This run uses the IHP SG13G2 PDK with a modified .lib file. The gates' delay, capacitance and power values were changed, so the results differ from those of the original IHP SG13G2. The other PDK files (.lef, .gds, wire RC) are unchanged.

$ cat src/rtl/xor_descrambler.sv
// xor_descrambler - strips an LFSR keystream from valid/ready beats into a 2-entry FIFO.
// Optional parity checking on the input beats is enabled by XOR_DESCR_PARITY_EN.
module xor_descrambler #(
  parameter int          DATA_W = 5,
  parameter logic [15:0] SEED   = 16'hACE1
) (
  input  logic              clk,
  input  logic              rst_n,
  input  logic              start,
  input  logic              stop,
  input  logic              in_valid,
  input  logic [DATA_W-1:0] in_data,
  output logic              in_ready,
`ifdef XOR_DESCR_PARITY_EN
  input  logic              in_par,
  output logic              par_err,
`endif
  output logic              out_valid,
  output logic [DATA_W-1:0] out_data,
  input  logic              out_ready,
  output logic              busy,
  output logic [15:0]       beat_cnt
);

  typedef enum logic [1:0] {
    ST_IDLE  = 2'd0,
    ST_RUN   = 2'd1,
    ST_DRAIN = 2'd2
  } state_t;

  state_t            state_q, state_d;
  logic [15:0]       lfsr_q, lfsr_d;
  logic [15:0]       beat_cnt_q, beat_cnt_d;
  logic [1:0]        count_q, count_d;
  logic [DATA_W-1:0] head_q, head_d;
  logic [DATA_W-1:0] tail_q, tail_d;

  logic              accept;
  logic              pop;
  logic              lfsr_fb;
  logic [DATA_W-1:0] recovered;

  assign in_ready  = (state_q == ST_RUN) && (count_q != 2'd2);
  assign out_valid = (count_q != 2'd0);
  assign accept    = in_valid && in_ready;
  assign pop       = out_valid && out_ready;
  assign lfsr_fb   = lfsr_q[15] ^ lfsr_q[13] ^ lfsr_q[12] ^ lfsr_q[10];
  assign recovered = in_data ^ lfsr_q[DATA_W-1:0];

  always_comb begin
    state_d    = state_q;
    lfsr_d     = lfsr_q;
    beat_cnt_d = beat_cnt_q;
    unique case (state_q)
      ST_IDLE: begin
        if (start) begin
          state_d    = ST_RUN;
          lfsr_d     = SEED;
          beat_cnt_d = 16'd0;
        end
      end
      ST_RUN: begin
        if (stop) state_d = ST_DRAIN;
      end
      ST_DRAIN: begin
        if (count_q == 2'd0) state_d = ST_IDLE;
      end
      default: state_d = ST_IDLE;
    endcase
    // Accept only happens in RUN, so it never collides with the IDLE reload.
    if (accept) begin
      lfsr_d     = {lfsr_q[14:0], lfsr_fb};
      beat_cnt_d = beat_cnt_q + 16'd1;
    end
  end

  // Shift-style FIFO: head is always the output, so out_data is a plain flop.
  always_comb begin
    count_d = count_q;
    head_d  = head_q;
    tail_d  = tail_q;
    unique case (count_q)
      2'd0: begin
        if (accept) begin
          head_d  = recovered;
          count_d = 2'd1;
        end
      end
      2'd1: begin
        if (accept && pop) begin
          head_d = recovered;
        end else if (accept) begin
          tail_d  = recovered;
          count_d = 2'd2;
        end else if (pop) begin
          count_d = 2'd0;
        end
      end
      2'd2: begin
        if (pop) begin
          head_d  = tail_q;
          count_d = 2'd1;
        end
      end
      default: count_d = 2'd0;
    endcase
  end

  always_ff @(posedge clk or negedge rst_n) begin
    if (!rst_n) begin
      state_q    <= ST_IDLE;
      lfsr_q     <= SEED;
      beat_cnt_q <= 16'd0;
      count_q    <= 2'd0;
      head_q     <= '0;
      tail_q     <= '0;
    end else begin
      state_q    <= state_d;
      lfsr_q     <= lfsr_d;
      beat_cnt_q <= beat_cnt_d;
      count_q    <= count_d;
      head_q     <= head_d;
      tail_q     <= tail_d;
    end
  end

  assign out_data = head_q;
  assign beat_cnt = beat_cnt_q;
  assign busy     = (state_q != ST_IDLE);

`ifdef XOR_DESCR_PARITY_EN
  logic par_err_q, par_err_d;

  always_comb begin
    par_err_d = par_err_q;
    if (state_q == ST_IDLE && start) par_err_d = 1'b0;
    if (accept && ((^in_data) != in_par)) par_err_d = 1'b1;
  end

  always_ff @(posedge clk or negedge rst_n) begin
    if (!rst_n) par_err_q <= 1'b0;
    else        par_err_q <= par_err_d;
  end

  assign par_err = par_err_q;
`endif

endmodule

$ cat config.mk
export PLATFORM = ihp-sg13g2
export DESIGN_NAME = xor_descrambler
export DESIGN_NICKNAME = d
export VERILOG_FILES = /design/src/rtl/xor_descrambler.sv
export SDC_FILE = /design/constraint.sdc
export NUM_CORES = 1
export LEC_CHECK = 0
export BUFFER_PORTS_ARGS = -buffer_cell sg13g2_buf_2
export CAP_MARGIN = 20
export CORE_AREA = 24 24 135 138
export CTS_BUF_LIST = sg13g2_buf_16
export CTS_CLUSTER_DIAMETER = 50
export DETAILED_ROUTE_END_ITERATION = 16
export DIE_AREA = 0 0 159 162
export LIB_FILES = /design/modified/sg13g2_stdcell_typ_1p20V_25C.lib
export MAX_ROUTING_LAYER = Metal4
export PLACE_DENSITY = 0.62
export SETUP_SLACK_MARGIN = 0.02
export SLEW_MARGIN = 20
export SYNTH_ARGS = -nofsm -noshare
export SYNTH_HDL_FRONTEND = slang
export SYNTH_SLANG_ARGS = --single-unit
export TNS_END_PERCENT = 50
$ cat constraint.sdc
create_clock -name clk -period 1.7 [get_ports clk]
set_input_delay 0.255 -clock clk [delete_from_list [all_inputs] [get_ports clk]]
set_output_delay 0.255 -clock clk [all_outputs]
set_load 0.03 [all_outputs]
$ cat ihp-sg13g2_excerpts/config.mk
# Excerpt of ihp-sg13g2/config.mk
# The design's config.mk overrides what is set with ?=.
export DONT_USE_CELLS += \
sg13g2_lgcp_1 \
sg13g2_sighold \
sg13g2_slgcp_1 \
sg13g2_dfrbp_2
export CORE_MARGIN ?= 17.5
export PLACE_DENSITY ?= 0.65
export MIN_ROUTING_LAYER    ?= Metal2
export MAX_ROUTING_LAYER    ?= Metal5
$ cat ihp-sg13g2_excerpts/tech.lef
# Excerpt of ihp-sg13g2/lef/sg13g2_tech.lef
LAYER Metal1
  TYPE ROUTING ;
  DIRECTION HORIZONTAL ;
  PITCH 0.42 ;
  WIDTH 0.16 ;
END Metal1
LAYER Metal2
  TYPE ROUTING ;
  DIRECTION VERTICAL ;
  PITCH 0.48 ;
  WIDTH 0.20 ;
END Metal2
LAYER Metal3
  TYPE ROUTING ;
  DIRECTION HORIZONTAL ;
  PITCH 0.42 ;
  WIDTH 0.20 ;
END Metal3
LAYER Metal4
  TYPE ROUTING ;
  DIRECTION VERTICAL ;
  PITCH 0.48 ;
  WIDTH 0.20 ;
END Metal4
LAYER Metal5
  TYPE ROUTING ;
  DIRECTION HORIZONTAL ;
  PITCH 0.42 ;
  WIDTH 0.20 ;
END Metal5
# Excerpt of ihp-sg13g2/lef/sg13g2_stdcell.lef
SITE CoreSite
  CLASS CORE ;
  SIZE 0.48 BY 3.78 ;
END CoreSite
$ cat ihp-sg13g2_excerpts/setRC.tcl
# Excerpt of ihp-sg13g2/setRC.tcl
# Resistance in kohm and capacitance in pF, per um of wire. Final timing uses extracted values instead.
set_layer_rc -layer Metal2 -resistance 2.53519E-03 -capacitance 1.69121E-04
set_layer_rc -layer Metal3 -resistance 1.54329E-03 -capacitance 1.82832E-04
set_layer_rc -layer Metal4 -resistance 6.31424E-04 -capacitance 1.66454E-04
set_layer_rc -layer Metal5 -resistance 6.84051E-04 -capacitance 8.57431E-05
set_wire_rc -signal -resistance 2.07259E-03 -capacitance 1.73072E-04
set_wire_rc -clock -resistance 2.48603E-03 -capacitance 1.44812E-04
$ cat ihp-sg13g2_excerpts/modified/cells.lib
/* Modified .lib (not the original IHP SG13G2 values) */
/* Excerpt of the modified library that the flow read. It holds, for a selection of cell families,
   the type with the most total area after synthesis of the first run. Some cells of the worst setup
   path after synthesis of the first run are included. Some of that path's arcs have their delay
   table, with only the index points near the path's slews and loads. The other tables are samples,
   cut to their first index points. Everything else is left out. */
/* /design/modified/sg13g2_stdcell_typ_1p20V_25C.lib (modified) */
library (sg13g2_stdcell_typ_1p20V_25C) {
  delay_model : table_lookup;
  capacitive_load_unit (1,pf);
  leakage_power_unit : "1pW";
  time_unit : "1ns";
  voltage_unit : "1V";
  nom_voltage : 1.2;
  power_lut_template (POWER_7x7ds1) {
    variable_1 : input_transition_time;
    variable_2 : total_output_net_capacitance;
  }
  lu_table_template (TIMING_DELAY_7x7ds1) {
    variable_1 : input_net_transition;
    variable_2 : total_output_net_capacitance;
  }
  power_lut_template (passive_POWER_7x1ds1) {
    variable_1 : input_transition_time;
  }
  cell (sg13g2_a21o_1) {
    area : 12.7008;
    cell_leakage_power : 129.803;
    pin (X) {
      direction : "output";
      function : "((A1*A2)+B1)";
      timing () {
        related_pin : "A1";
        timing_sense : positive_unate;
        timing_type : combinational;
        cell_rise (TIMING_DELAY_7x7ds1) {
          index_1 ("0.0186, 0.0966, 0.174");
          index_2 ("0.001, 0.0234, 0.039");
          values ( \
            "0.0436151, 0.0817884, 0.105555", \
            "0.0629872, 0.101228, 0.124984", \
            "0.0767162, 0.115563, 0.139337" \
          );
        }
      }
    }
    pin (A1) {
      direction : "input";
      capacitance : 0.00353285;
    }
    pin (A2) {
      direction : "input";
      capacitance : 0.00364954;
    }
    pin (B1) {
      direction : "input";
      capacitance : 0.00342112;
    }
  }
  cell (sg13g2_and2_1) {
    area : 9.072;
    cell_leakage_power : 141.738;
    pin (X) {
      direction : "output";
      function : "(A*B)";
      timing () {
        related_pin : "A";
        timing_sense : positive_unate;
        timing_type : combinational;
        cell_rise (TIMING_DELAY_7x7ds1) {
          index_1 ("0.0186, 0.0966");
          index_2 ("0.001, 0.0234");
          values ( \
            "0.0464082, 0.0945574", \
            "0.068941, 0.117772" \
          );
        }
      }
    }
    pin (A) {
      direction : "input";
      capacitance : 0.00310192;
    }
    pin (B) {
      direction : "input";
      capacitance : 0.00309407;
    }
  }
  cell (sg13g2_buf_1) {
    area : 7.2576;
    cell_leakage_power : 60.6744;
    pin (X) {
      direction : "output";
      function : "A";
      timing () {
        related_pin : "A";
        timing_sense : positive_unate;
        timing_type : combinational;
        cell_rise (TIMING_DELAY_7x7ds1) {
          index_1 ("0.0186, 0.0966");
          index_2 ("0.001, 0.0234, 0.039");
          values ( \
            "0.0308146, 0.0714953, 0.0985124", \
            "0.0514441, 0.0925214, 0.119582" \
          );
        }
      }
    }
    pin (A) {
      direction : "input";
      capacitance : 0.00305558;
    }
  }
  cell (sg13g2_dfrbpq_1) {
    area : 48.9888;
    cell_leakage_power : 387.992;
    pin (Q) {
      direction : "output";
      function : "IQ";
      timing () {
        related_pin : "CLK";
        timing_sense : non_unate;
        timing_type : rising_edge;
        cell_rise (TIMING_DELAY_7x7ds1) {
          index_1 ("0.0186, 0.0966");
          index_2 ("0.039, 0.0648");
          values ( \
            "0.270169, 0.343477", \
            "0.309197, 0.382139" \
          );
        }
      }
    }
    pin (CLK) {
      direction : "input";
      capacitance : 0.00279738;
      internal_power () {
        rise_power (passive_POWER_7x1ds1) {
          index_1 ("0.0186, 0.0966, 0.174");
          values ( \
            "0.020547, 0.0198285, 0.0198776" \
          );
        }
      }
    }
    pin (D) {
      direction : "input";
      capacitance : 0.00143382;
    }
    pin (RESET_B) {
      direction : "input";
      capacitance : 0.00513753;
    }
    ff (IQ,IQN) {
      clear : "RESET_B'";
      clocked_on : "CLK";
      next_state : "D";
    }
  }
  cell (sg13g2_inv_1) {
    area : 5.4432;
    cell_leakage_power : 37.8019;
    pin (Y) {
      direction : "output";
      function : "!(A)";
      timing () {
        related_pin : "A";
        timing_sense : negative_unate;
        timing_type : combinational;
        cell_rise (TIMING_DELAY_7x7ds1) {
          index_1 ("0.0186, 0.0966, 0.174");
          index_2 ("0.001, 0.0234");
          values ( \
            "0.0170687, 0.0704644", \
            "0.0330617, 0.105725", \
            "0.0410512, 0.133655" \
          );
        }
      }
    }
    pin (A) {
      direction : "input";
      capacitance : 0.00398576;
    }
  }
  cell (sg13g2_mux2_1) {
    area : 18.144;
    cell_leakage_power : 192.144;
    pin (X) {
      direction : "output";
      function : "(!S*A0)+(S*A1)";
      timing () {
        related_pin : "A0";
        timing_sense : positive_unate;
        timing_type : combinational;
        cell_rise (TIMING_DELAY_7x7ds1) {
          index_1 ("0.0186, 0.0966");
          index_2 ("0.001, 0.0234, 0.039");
          values ( \
            "0.0668757, 0.126655, 0.16423", \
            "0.0969375, 0.156998, 0.194655" \
          );
        }
      }
      internal_power () {
        related_pin : "S";
        rise_power (POWER_7x7ds1) {
          index_1 ("0.0186, 0.0966");
          index_2 ("0.001, 0.0234");
          values ( \
            "0.0121629, 0.0126729", \
            "0.0120405, 0.0125246" \
          );
        }
      }
    }
    pin (A0) {
      direction : "input";
      capacitance : 0.00297519;
    }
    pin (A1) {
      direction : "input";
      capacitance : 0.00308653;
    }
    pin (S) {
      direction : "input";
      capacitance : 0.00540383;
    }
  }
  cell (sg13g2_nand3_1) {
    area : 9.072;
    cell_leakage_power : 96.7751;
    pin (Y) {
      direction : "output";
      function : "!(A*B*C)";
      timing () {
        related_pin : "C";
        timing_sense : negative_unate;
        timing_type : combinational;
        cell_rise (TIMING_DELAY_7x7ds1) {
          index_1 ("0.0186, 0.0966, 0.174");
          index_2 ("0.001, 0.0234");
          values ( \
            "0.0301311, 0.0920583", \
            "0.0592835, 0.134008", \
            "0.0761085, 0.16819" \
          );
        }
      }
      internal_power () {
        related_pin : "C";
        rise_power (POWER_7x7ds1) {
          index_1 ("0.0186, 0.0966, 0.174");
          index_2 ("0.001, 0.0234, 0.039");
          values ( \
            "0.00277076, 0.0027848, 0.00273813", \
            "0.00252063, 0.0026591, 0.00265227", \
            "0.00259119, 0.00259265, 0.0026301" \
          );
        }
      }
    }
    pin (A) {
      direction : "input";
      capacitance : 0.00325414;
    }
    pin (B) {
      direction : "input";
      capacitance : 0.00340072;
    }
    pin (C) {
      direction : "input";
      capacitance : 0.00336646;
    }
  }
  cell (sg13g2_nand4_1) {
    area : 10.8864;
    pin (Y) {
      direction : "output";
      function : "!(A*B*C*D)";
      timing () {
        related_pin : "B";
        timing_sense : negative_unate;
        timing_type : combinational;
        cell_fall (TIMING_DELAY_7x7ds1) {
          index_1 ("0.174, 0.3294");
          index_2 ("0.001, 0.0234, 0.039");
          values ( \
            "0.110915, 0.299131, 0.418016", \
            "0.136481, 0.352155, 0.476002" \
          );
        }
      }
      timing () {
        related_pin : "D";
        timing_sense : negative_unate;
        timing_type : combinational;
        cell_fall (TIMING_DELAY_7x7ds1) {
          index_1 ("0.0186, 0.0966, 0.174");
          index_2 ("0.001, 0.0234, 0.039");
          values ( \
            "0.079638, 0.250454, 0.368101", \
            "0.104442, 0.278386, 0.396379", \
            "0.12144, 0.300899, 0.419409" \
          );
        }
      }
    }
    pin (A) {
      direction : "input";
      capacitance : 0.00324426;
    }
    pin (B) {
      direction : "input";
      capacitance : 0.00340168;
    }
    pin (C) {
      direction : "input";
      capacitance : 0.00342285;
    }
    pin (D) {
      direction : "input";
      capacitance : 0.00338925;
    }
  }
  cell (sg13g2_nor2_1) {
    area : 7.2576;
    cell_leakage_power : 47.2664;
    pin (Y) {
      direction : "output";
      function : "!(A+B)";
    }
    pin (A) {
      direction : "input";
      capacitance : 0.00419614;
    }
    pin (B) {
      direction : "input";
      capacitance : 0.0040283;
    }
  }
  cell (sg13g2_nor4_2) {
    area : 21.7728;
    pin (Y) {
      direction : "output";
      function : "!(A+B+C+D)";
      timing () {
        related_pin : "A";
        timing_sense : negative_unate;
        timing_type : combinational;
        cell_rise (TIMING_DELAY_7x7ds1) {
          index_1 ("0.0966, 0.174, 0.3294");
          index_2 ("0.001, 0.0468");
          values ( \
            "0.0970286, 0.292605", \
            "0.108853, 0.306474", \
            "0.124915, 0.330842" \
          );
        }
      }
    }
    pin (A) {
      direction : "input";
      capacitance : 0.00794725;
    }
    pin (B) {
      direction : "input";
      capacitance : 0.00788968;
    }
    pin (C) {
      direction : "input";
      capacitance : 0.00782744;
    }
    pin (D) {
      direction : "input";
      capacitance : 0.00763688;
    }
  }
  cell (sg13g2_o21ai_1) {
    area : 9.072;
    cell_leakage_power : 75.984;
    pin (Y) {
      direction : "output";
      function : "!((A1+A2)*B1)";
      timing () {
        related_pin : "A1";
        timing_sense : negative_unate;
        timing_type : combinational;
        cell_rise (TIMING_DELAY_7x7ds1) {
          index_1 ("0.0186, 0.0966");
          index_2 ("0.001, 0.0234");
          values ( \
            "0.0574837, 0.192319", \
            "0.0819995, 0.220188" \
          );
        }
      }
    }
    pin (A1) {
      direction : "input";
      capacitance : 0.00350641;
    }
    pin (A2) {
      direction : "input";
      capacitance : 0.00347422;
    }
    pin (B1) {
      direction : "input";
      capacitance : 0.00333802;
    }
  }
  cell (sg13g2_or3_1) {
    area : 12.7008;
    cell_leakage_power : 95.0999;
    pin (X) {
      direction : "output";
      function : "(A+B+C)";
      timing () {
        related_pin : "A";
        timing_sense : positive_unate;
        timing_type : combinational;
        cell_rise (TIMING_DELAY_7x7ds1) {
          index_1 ("0.0186, 0.0966, 0.174");
          index_2 ("0.001, 0.0234, 0.039");
          values ( \
            "0.0451895, 0.0925379, 0.123135", \
            "0.0738094, 0.121434, 0.152003", \
            "0.0932673, 0.141656, 0.172199" \
          );
        }
      }
    }
    pin (A) {
      direction : "input";
      capacitance : 0.00365786;
    }
    pin (B) {
      direction : "input";
      capacitance : 0.00356396;
    }
    pin (C) {
      direction : "input";
      capacitance : 0.00338834;
    }
  }
  cell (sg13g2_xnor2_1) {
    area : 14.5152;
    cell_leakage_power : 138.285;
    pin (Y) {
      direction : "output";
      function : "!(A^B)";
      timing () {
        related_pin : "A";
        timing_sense : non_unate;
        timing_type : combinational;
        cell_rise (TIMING_DELAY_7x7ds1) {
          index_1 ("0.0186, 0.0966, 0.174");
          index_2 ("0.001, 0.0234, 0.039");
          values ( \
            "0.0505884, 0.173366, 0.257003", \
            "0.0762022, 0.203282, 0.287257", \
            "0.0921139, 0.229121, 0.313822" \
          );
        }
      }
    }
    pin (A) {
      direction : "input";
      capacitance : 0.00545314;
    }
    pin (B) {
      direction : "input";
      capacitance : 0.00493566;
    }
  }
}
Results with the modified .lib:
* Cells and area after synthesis of the first run, for the excerpt's cell types *
instances and area
  library cell      count  area (µm²)
  dfrbpq_1          46     2253.5
  mux2_1            14     254.0
  nand3_1           28     254.0
  a21o_1            13     165.1
  o21ai_1           16     145.2
  xnor2_1           8      116.1
  nor2_1            15     108.9
  and2_1            8      72.6
  buf_1             8      58.1
  inv_1             10     54.4
  nand4_1           5      54.4
  nor4_2            2      43.5
  or3_1             3      38.1
  other types (14)  53     540.6
  all cells         229    4158.5

* Worst setup path after synthesis of the first run, arc by arc *
OpenSTA, ideal clock, no wires.

launch
  kind = register -> register
  launch clock arrival = 0.0000 ns

arcs
  library cell  arc     transitions  slew at the input (ns)  load (pF)  arc delay (ns)
  dfrbpq_1      CLK->Q  rise->rise   0.0000                  0.0560     0.3091
  nand4_1       B->Y    rise->fall   0.2383                  0.0227     0.3150
  nor4_2        A->Y    fall->rise   0.2822                  0.0133     0.1746
  nand4_1       D->Y    rise->fall   0.1306                  0.0032     0.1295
  nand3_1       C->Y    fall->rise   0.0974                  0.0014     0.0609

at the end point
  data arrival time = 0.9891 ns
  required time = 1.5753 ns
  setup slack = 0.5862 ns

Results with the modified .lib:
==> impl_results.md, run 1 <==
- Initial Util: 34.21%
- Crit. End Element: flip-flop
- Standard cell core area: 0.01215 mm^2
- Die Footprint: 0.02576 mm^2
- Final design utilization: 40.96%
- Result of the run: completed
- Iteration-0 DRC count of the detailed router: 91
- Minimum setup slack among reg-to-reg paths: 0.56 ns
- Pin count of the biggest net entering global routing: 9
- Wire length of the first global-routing pass: 11,830 um
- Peak ir drop on the vdd network: 9587 uV
- Required arrival time at the worst endpoint: 1.68 ns
- Final count of negative-setup-slack endpoints: 0
- Wire length per cell: 26.36 um
- Clk sink count: 46
- CTS H-tree depth: 3
- Min-Delay Path Class: flip-flop to flip-flop
- Aggregate routed wire length: 7566 um
- Headroom to the max-slew limit: 88.69%
- RR Startpoint: state_q[0]
- RSZ-0062 raised after global routing: no
- TritonCTS clock tree: built
- Buffer levels on the longest clock path: 2
- Final total negative setup slack: 0 ns
- Category of the most critical setup path: flip-flop to flip-flop
- Number of standard cells after synthesis: 229
- Row cnt: 29
- Share of post-route cells with drive strength above 1: 16.72%
- Antenna Nets Post-Route: 0
- Input/output buffers: 34
- Final Net Count: 298
- Highest fanout seen on the critical path: 8
- Final critical delay including setup and external delays: 1.139 ns
- Initial antenna violation count: 0
- Pre-CTS worst setup slack: 0.5345 ns
- Seq/Total Area, Yosys: 54.19%
- Worst-skew pair later-pin latency: 0.11 ns
- Sort of element at the start of the critical path: flip-flop
- Via count: 1,795
- # Post-CTS Setup Buffers: 0
- Count of inserted tapcells: 0
- Post-detailed-route via-to-cell ratio: 6.254
- All-Layer GR Usage: 5.670%
- Power density of the placed cells: 1284 mW/mm^2
- Number of buffers inserted during clock tree synthesis: 9
- Post-route worst setup slack: 0.5610 ns
- Post-CTS Hold Buffers: 0
- Total overflow reported by the global router: 0
- Most frequent cells in the layout: sg13g2_dfrbpq_1, sg13g2_buf_2, sg13g2_nand3_1
- Remaining routing DRC violations: 0
- Number of warnings printed during yosys synthesis: 1
- Distinct cell type count after synthesis: 27
- Number of max-cap violations: 0
- Top flip-flop cell by instance count after synthesis: sg13g2_dfrbpq_1
- Overall die height: 162 um
- Worst r2r path cells: 6
- Signal arrival time at the worst endpoint: 1.12 ns
- I/O Pins: 35
- Post-synthesis cell area: 0.004159 mm^2
- Leakage Power: 310.5 nW
- CTS root buffer: sg13g2_buf_16
- Worst hold slack after final layout: 0.2619 ns
- Vias in the first global route: 1,834
- Cells resized by post-CTS repair: 0
- Hold Fails Final Rpt: 0
- Overall power consumption: 0.006392 W
- Synthesized flop and latch total: 46
- Post-Synthesis Net Count: 240
- Synth area leader: sg13g2_dfrbpq_1
- Source of the worst hold timing path: lfsr_q[9]
- Proportion of netlist area held by the largest area contributor: 54.19%
- Number of cells on the worst hold path: 1
- Drt first pass iters: 5
- Clock Skew: 0.006508 ns
- Clock slew at reported path FFs: 0.01 ns
- Max-fanout violation count: 0
- Area growth, synth to finish: 19.72%
- Fin crit share: 67.00%
- Biggest area contributors in the synthesized netlist: sg13g2_dfrbpq_1, sg13g2_mux2_1, sg13g2_nand3_1
- Highest attainable clock frequency: 878.0 MHz
- Count of inserted antenna diode cells: 0
- Max Transition Viols Final: 0
- Post-DP HPWL: 5805 um
- Worst r2r dst: lfsr_q[15]
- Worst Tran Pin Value: 0.2837 ns
- Final weighted congestion of routability-driven global placement: 0.6187
- Most frequent standard cell in the layout excluding fill and tap cells: sg13g2_dfrbpq_1
- Worst Hold Path EP: lfsr_q[9]
- Synthesized area divided by synthesized cell count: 18.16 um^2
- Chip Width: 159 um
worst max-delay path: stages (launching register included):
cell and delay [ns]:
sg13g2_dfrbpq_1 0.24, sg13g2_nand3b_1 0.19, sg13g2_nand2b_1 0.29, sg13g2_buf_2 0.12, sg13g2_buf_1 0.08, sg13g2_nand3_1 0.05, sg13g2_o21ai_1 0.04
cell families (layout without fill, tap and decap cells):
group           Yosys count  count (layout)  share of synthesized area (%)
buf+inv                  20              78                          3.141
flops                    46              46                          54.19
compound gates           50              50                          12.30
mux                      15              15                          6.588
simple gates             89              89                          20.64
xor+xnor                  9               9                          3.141
state kept, by name (all words and copies together) (netlist names):
signal,flops
state_q,2
out_data,5
count_q,2
beat_cnt,16
tail_q,5
lfsr_q,16
worst max path at each step:
stage                     depth (start not counted)           end   startpoint
after floorplan                                   4  beat_cnt[15]  beat_cnt[0]
after global placement                            6  beat_cnt[13]     in_valid
after detailed placement                          7     lfsr_q[5]     in_valid
after CTS                                         6    lfsr_q[15]   state_q[0]
after global routing                              6    lfsr_q[15]   state_q[0]
final                                             6    lfsr_q[15]   state_q[0]
cell type report:
cell class	count	area, um^2
clock buffer	9	408.2
clock inverter	2	10.89
fill	744	7176
inverter	10	54.43
multi-input combinational	163	1774
sequential	46	2253
timing repair buffer	57	477.2
metal layers:
metal / GRT usage, % / share of wire [%] / wire [um] / vias to the layer above
Metal1: - / - / - / 969
Metal2: 9.808 / 51 / 3862 / 805
Metal3: 6.829 / 48 / 3609 / 21
Metal4: 0 / 1.2 / 94 / 0
Metal5: - / 0 / 0 / -
where the power goes:
group	internal (W)	total [W]	switching [W]
logic	0.000567	0.00116	0.000595
clock network	0.000976	0.00135	0.000375
registers	0.00368	0.00388	0.000195
stage by stage:
step | instance area, um^2 | std cells
after global routing | 4979 | 287
after global placement | 4560 | 276
after CTS | 4979 | 287
final | 4979 | 287
after detailed placement | 4560 | 276
after floorplan | 4159 | 229
Yosys cell counts, types with 3 or more instances:
library cell / n
sg13g2_nor3_1: 4
sg13g2_a21o_1: 13
sg13g2_nand3b_1: 6
sg13g2_nand4_1: 5
sg13g2_xnor2_1: 8
sg13g2_inv_1: 10
sg13g2_or3_1: 3
sg13g2_a21oi_1: 17
sg13g2_o21ai_1: 16
sg13g2_a22oi_1: 3
sg13g2_buf_1: 8
sg13g2_dfrbpq_1: 46
sg13g2_and4_1: 3
sg13g2_nand2_1: 9
sg13g2_nand3_1: 28
sg13g2_and2_1: 8
sg13g2_mux2_1: 14
sg13g2_nor2_1: 15
Note: power is estimated with default switching activity, not from simulation.
==> run 2, diff against run 1 <==
--- a/config.mk
+++ b/config.mk
@@ -14,7 +14,7 @@
 export DIE_AREA = 0 0 159 162
 export LIB_FILES = /design/modified/sg13g2_stdcell_typ_1p20V_25C.lib
 export MAX_ROUTING_LAYER = Metal4
-export PLACE_DENSITY = 0.62
+export PLACE_DENSITY = 0.64
 export SETUP_SLACK_MARGIN = 0.02
 export SLEW_MARGIN = 20
 export SYNTH_ARGS = -nofsm -noshare
==> constraint.sdc (replaced) <==
create_clock -name clk -period 0.9 [get_ports clk]
set_input_delay 0.135 -clock clk [delete_from_list [all_inputs] [get_ports clk]]
set_output_delay 0.135 -clock clk [all_outputs]
set_load 0.03 [all_outputs]
Results with the modified .lib:
==> run 2 against run 1 <==
Critical path depth unchanged; sequential power is 88% higher; register-to-register slack worse by 0.53 ns; sequential share of layout area decreased by 4.6 points; combinational power is 150% higher; highest routed layer unchanged.
==> impl_results.md, run 2 (synthesis results as in run 1) <==
- I/O Pins: 35 (unchanged)
- Highest fanout seen on the critical path: 5 (was 8)
- Remaining routing DRC violations: 0 (unchanged)
- Initial Util: 34.21% (unchanged)
- Min-Delay Path Class: primary input to flip-flop (was flip-flop to flip-flop)
- WL Metal3: 3819 um (was 3609 um)
- Buffer levels on the longest clock path: 2 (unchanged)
- Drt first pass iters: 4 (was 5)
- Category of the most critical setup path: flip-flop to flip-flop (unchanged)
- Clock Skew: 0.002592 ns (was 0.006508 ns)
- Row cnt: 29 (unchanged)
- Standard cell core area: 0.01215 mm^2 (unchanged)
- Most frequent cells in the layout: sg13g2_buf_2, sg13g2_buf_1, sg13g2_dfrbpq_1 (was sg13g2_dfrbpq_1, sg13g2_buf_2, sg13g2_nand3_1)
- Worst-skew pair later-pin latency: 0.10 ns (was 0.11 ns)
- Initial antenna violation count: 0 (unchanged)
- Input/output buffers: 34 (unchanged)
- Max Transition Viols Final: 0 (unchanged)
- Highest attainable clock frequency: 1149 MHz (was 878.0 MHz)
- Area growth, synth to finish: 34.29% (was 19.72%)
- Final design utilization: 45.95% (was 40.96%)
- All-Layer GR Usage: 6.025% (was 5.670%)
- Result of the run: completed (unchanged)
- Total overflow reported by the global router: 0 (unchanged)
- Final Instance Area: 0.005585 mm^2 (was 0.004979 mm^2)
- Fin crit share: 96.66% (was 67.00%)
- Wire length per cell: 24.46 um (was 26.36 um)
- Max-fanout violation count: 0 (unchanged)
- Hold Fails Final Rpt: 0 (unchanged)
- Signal arrival time at the worst endpoint: 0.85 ns (was 1.12 ns)
- Dpl cell area: 0.004819 mm^2 (was 0.004560 mm^2)
- Post-CTS Hold Buffers: 0 (unchanged)
- Count of inserted antenna diode cells: 0 (unchanged)
- Overall die height: 162 um (unchanged)
- Chip Width: 159 um (unchanged)
- Antenna Nets Post-Route: 0 (unchanged)
- Headroom to the max-slew limit: 93.80% (was 88.69%)
- Die Footprint: 0.02576 mm^2 (unchanged)
- Sum of Metal4 wire segment lengths after detailed routing: 70 um (was 94 um)
- Number of buffers inserted during clock tree synthesis: 9 (unchanged)
- Vias in the first global route: 2,089 (was 1,834)
- Clk sink count: 46 (unchanged)
- Pin count of the biggest net entering global routing: 9 (unchanged)
- Post-DP HPWL: 6110 um (was 5805 um)
- Final weighted congestion of routability-driven global placement: 0.6208 (was 0.6187)
- Power density of the placed cells: 2283 mW/mm^2 (was 1284 mW/mm^2)
- Final total negative setup slack: 0 ns (unchanged)
- Iteration-0 DRC count of the detailed router: 83 (was 91)
- Final Net Count: 343 (was 298)
- Clock slew at reported path FFs: 0.01 ns (about the same)
- Aggregate routed wire length: 8244 um (was 7566 um)
- Wl on Metal2: 4354 um (was 3862 um)
- CTS H-tree depth: 3 (unchanged)
- Peak ir drop on the vdd network: 20,450 uV (was 9587 uV)
- Pre-CTS worst setup slack: -0.02729 ns (was 0.5345 ns)
- Number of max-cap violations: 0 (unchanged)
- Count of inserted tapcells: 0 (unchanged)
- Post-detailed-route via-to-cell ratio: 5.911 (was 6.254)
- Crit. End Element: flip-flop (unchanged)
- CTS root buffer: sg13g2_buf_16 (unchanged)
- Final count of negative-setup-slack endpoints: 0 (unchanged)
- Sort of element at the start of the critical path: flip-flop (unchanged)
- Wire length of the first global-routing pass: 12,870 um (was 11,830 um)
- Final critical delay including setup and external delays: 0.8700 ns (was 1.139 ns)
- TritonCTS clock tree: built (unchanged)
- RSZ-0062 raised after global routing: yes (was no)
- Required arrival time at the worst endpoint: 0.88 ns (was 1.68 ns)
- Leakage Power: 289.9 nW (was 310.5 nW)
- Via count: 1,992 (was 1,795)
- Most frequent standard cell in the layout excluding fill and tap cells: sg13g2_buf_2 (was sg13g2_dfrbpq_1)
- Share of post-route cells with drive strength above 1: 27.60% (was 16.72%)
- Worst Tran Pin Value: 0.1553 ns (was 0.2837 ns)
- Post-route worst setup slack: 0.03003 ns (was 0.5610 ns)
[run 2: cell count changes in the layout (fill, tap and decap cells not counted), moves of 2 or more]
| cell | change |
|---|---|
| sg13g2_dfrbpq_1 | -11 |
| sg13g2_a21oi_2 | +2 |
| sg13g2_nor2_1 | -3 |
| sg13g2_nor4_1 | -2 |
| sg13g2_buf_8 | +6 |
| sg13g2_buf_2 | +10 |
| sg13g2_inv_1 | +5 |
| sg13g2_buf_4 | +9 |
| sg13g2_buf_1 | +20 |
| sg13g2_nor4_2 | +2 |
| sg13g2_dfrbpq_2 | +11 |
| sg13g2_a21oi_1 | -2 |
| sg13g2_nor2_2 | +3 |
[run 2: stage by stage]
step,hold slack [ns],instances,power (W)
CTS,0.1838,320,0.01247
detailed placement,0.2602,300,0.009824
finish,0.1926,337,0.01275
global route,0.1961,337,0.01316
global placement,0.2571,300,0.009772
floorplan,0.2318,229,0.008949
[run 2: layout make-up]
cell class              instances  area (um^2)
clock buffers                   9        408.2
clock inverters                 7        38.10
fillers                       727         6570
inverters                      10        54.43
multi-input cells             163         1825
flip-flops and latches         46         2273
repair buffers                102        985.2
[run 2: worst paths after layout]
kind                                     end  depth (start not counted)  slack [ns]   startpoint
min in group asynchronous         lfsr_q[14]                          1        0.22        rst_n
worst min register to register     lfsr_q[9]                          1        0.26    lfsr_q[9]
worst min-delay path              state_q[1]                          3        0.19         stop
max in group asynchronous          tail_q[1]                          3        0.43        rst_n
worst max register to register  beat_cnt[15]                          6        0.03  beat_cnt[5]
worst max-delay path            beat_cnt[15]                          6        0.03  beat_cnt[5]
[run 2: repair_timing]
action | CTS | global route
cloned | 0 | 0
gates resized for setup | 1 | 24
setup buffers | 4 | 17
endpoints found under the setup margin | 10 | 35
pin swaps | 3 | 17
[run 2: critical path, cell delays in order, from the launching register on]
cell and delay [ns]:
sg13g2_dfrbpq_1 0.22, sg13g2_nand3_1 0.15, sg13g2_nor4_2 0.13, sg13g2_buf_2 0.07, sg13g2_buf_1 0.05, sg13g2_a21o_1 0.06, sg13g2_nand3_1 0.06
[run 2: where the power goes]
part | internal (W) | switching, W
Sequential | 0.00700 | 0.000292
Combinational | 0.00153 | 0.00134
Clock | 0.00187 | 0.000731
[run 2: routing by layer]
metal / vias to the layer above / global-route usage, % / part of all wire (%)
Metal1: 1071 / - / -
Metal2: 900 / 10.11 / 53
Metal3: 21 / 7.496 / 46
Metal4: 0 / 0 / 0.85
Metal5: - / - / 0
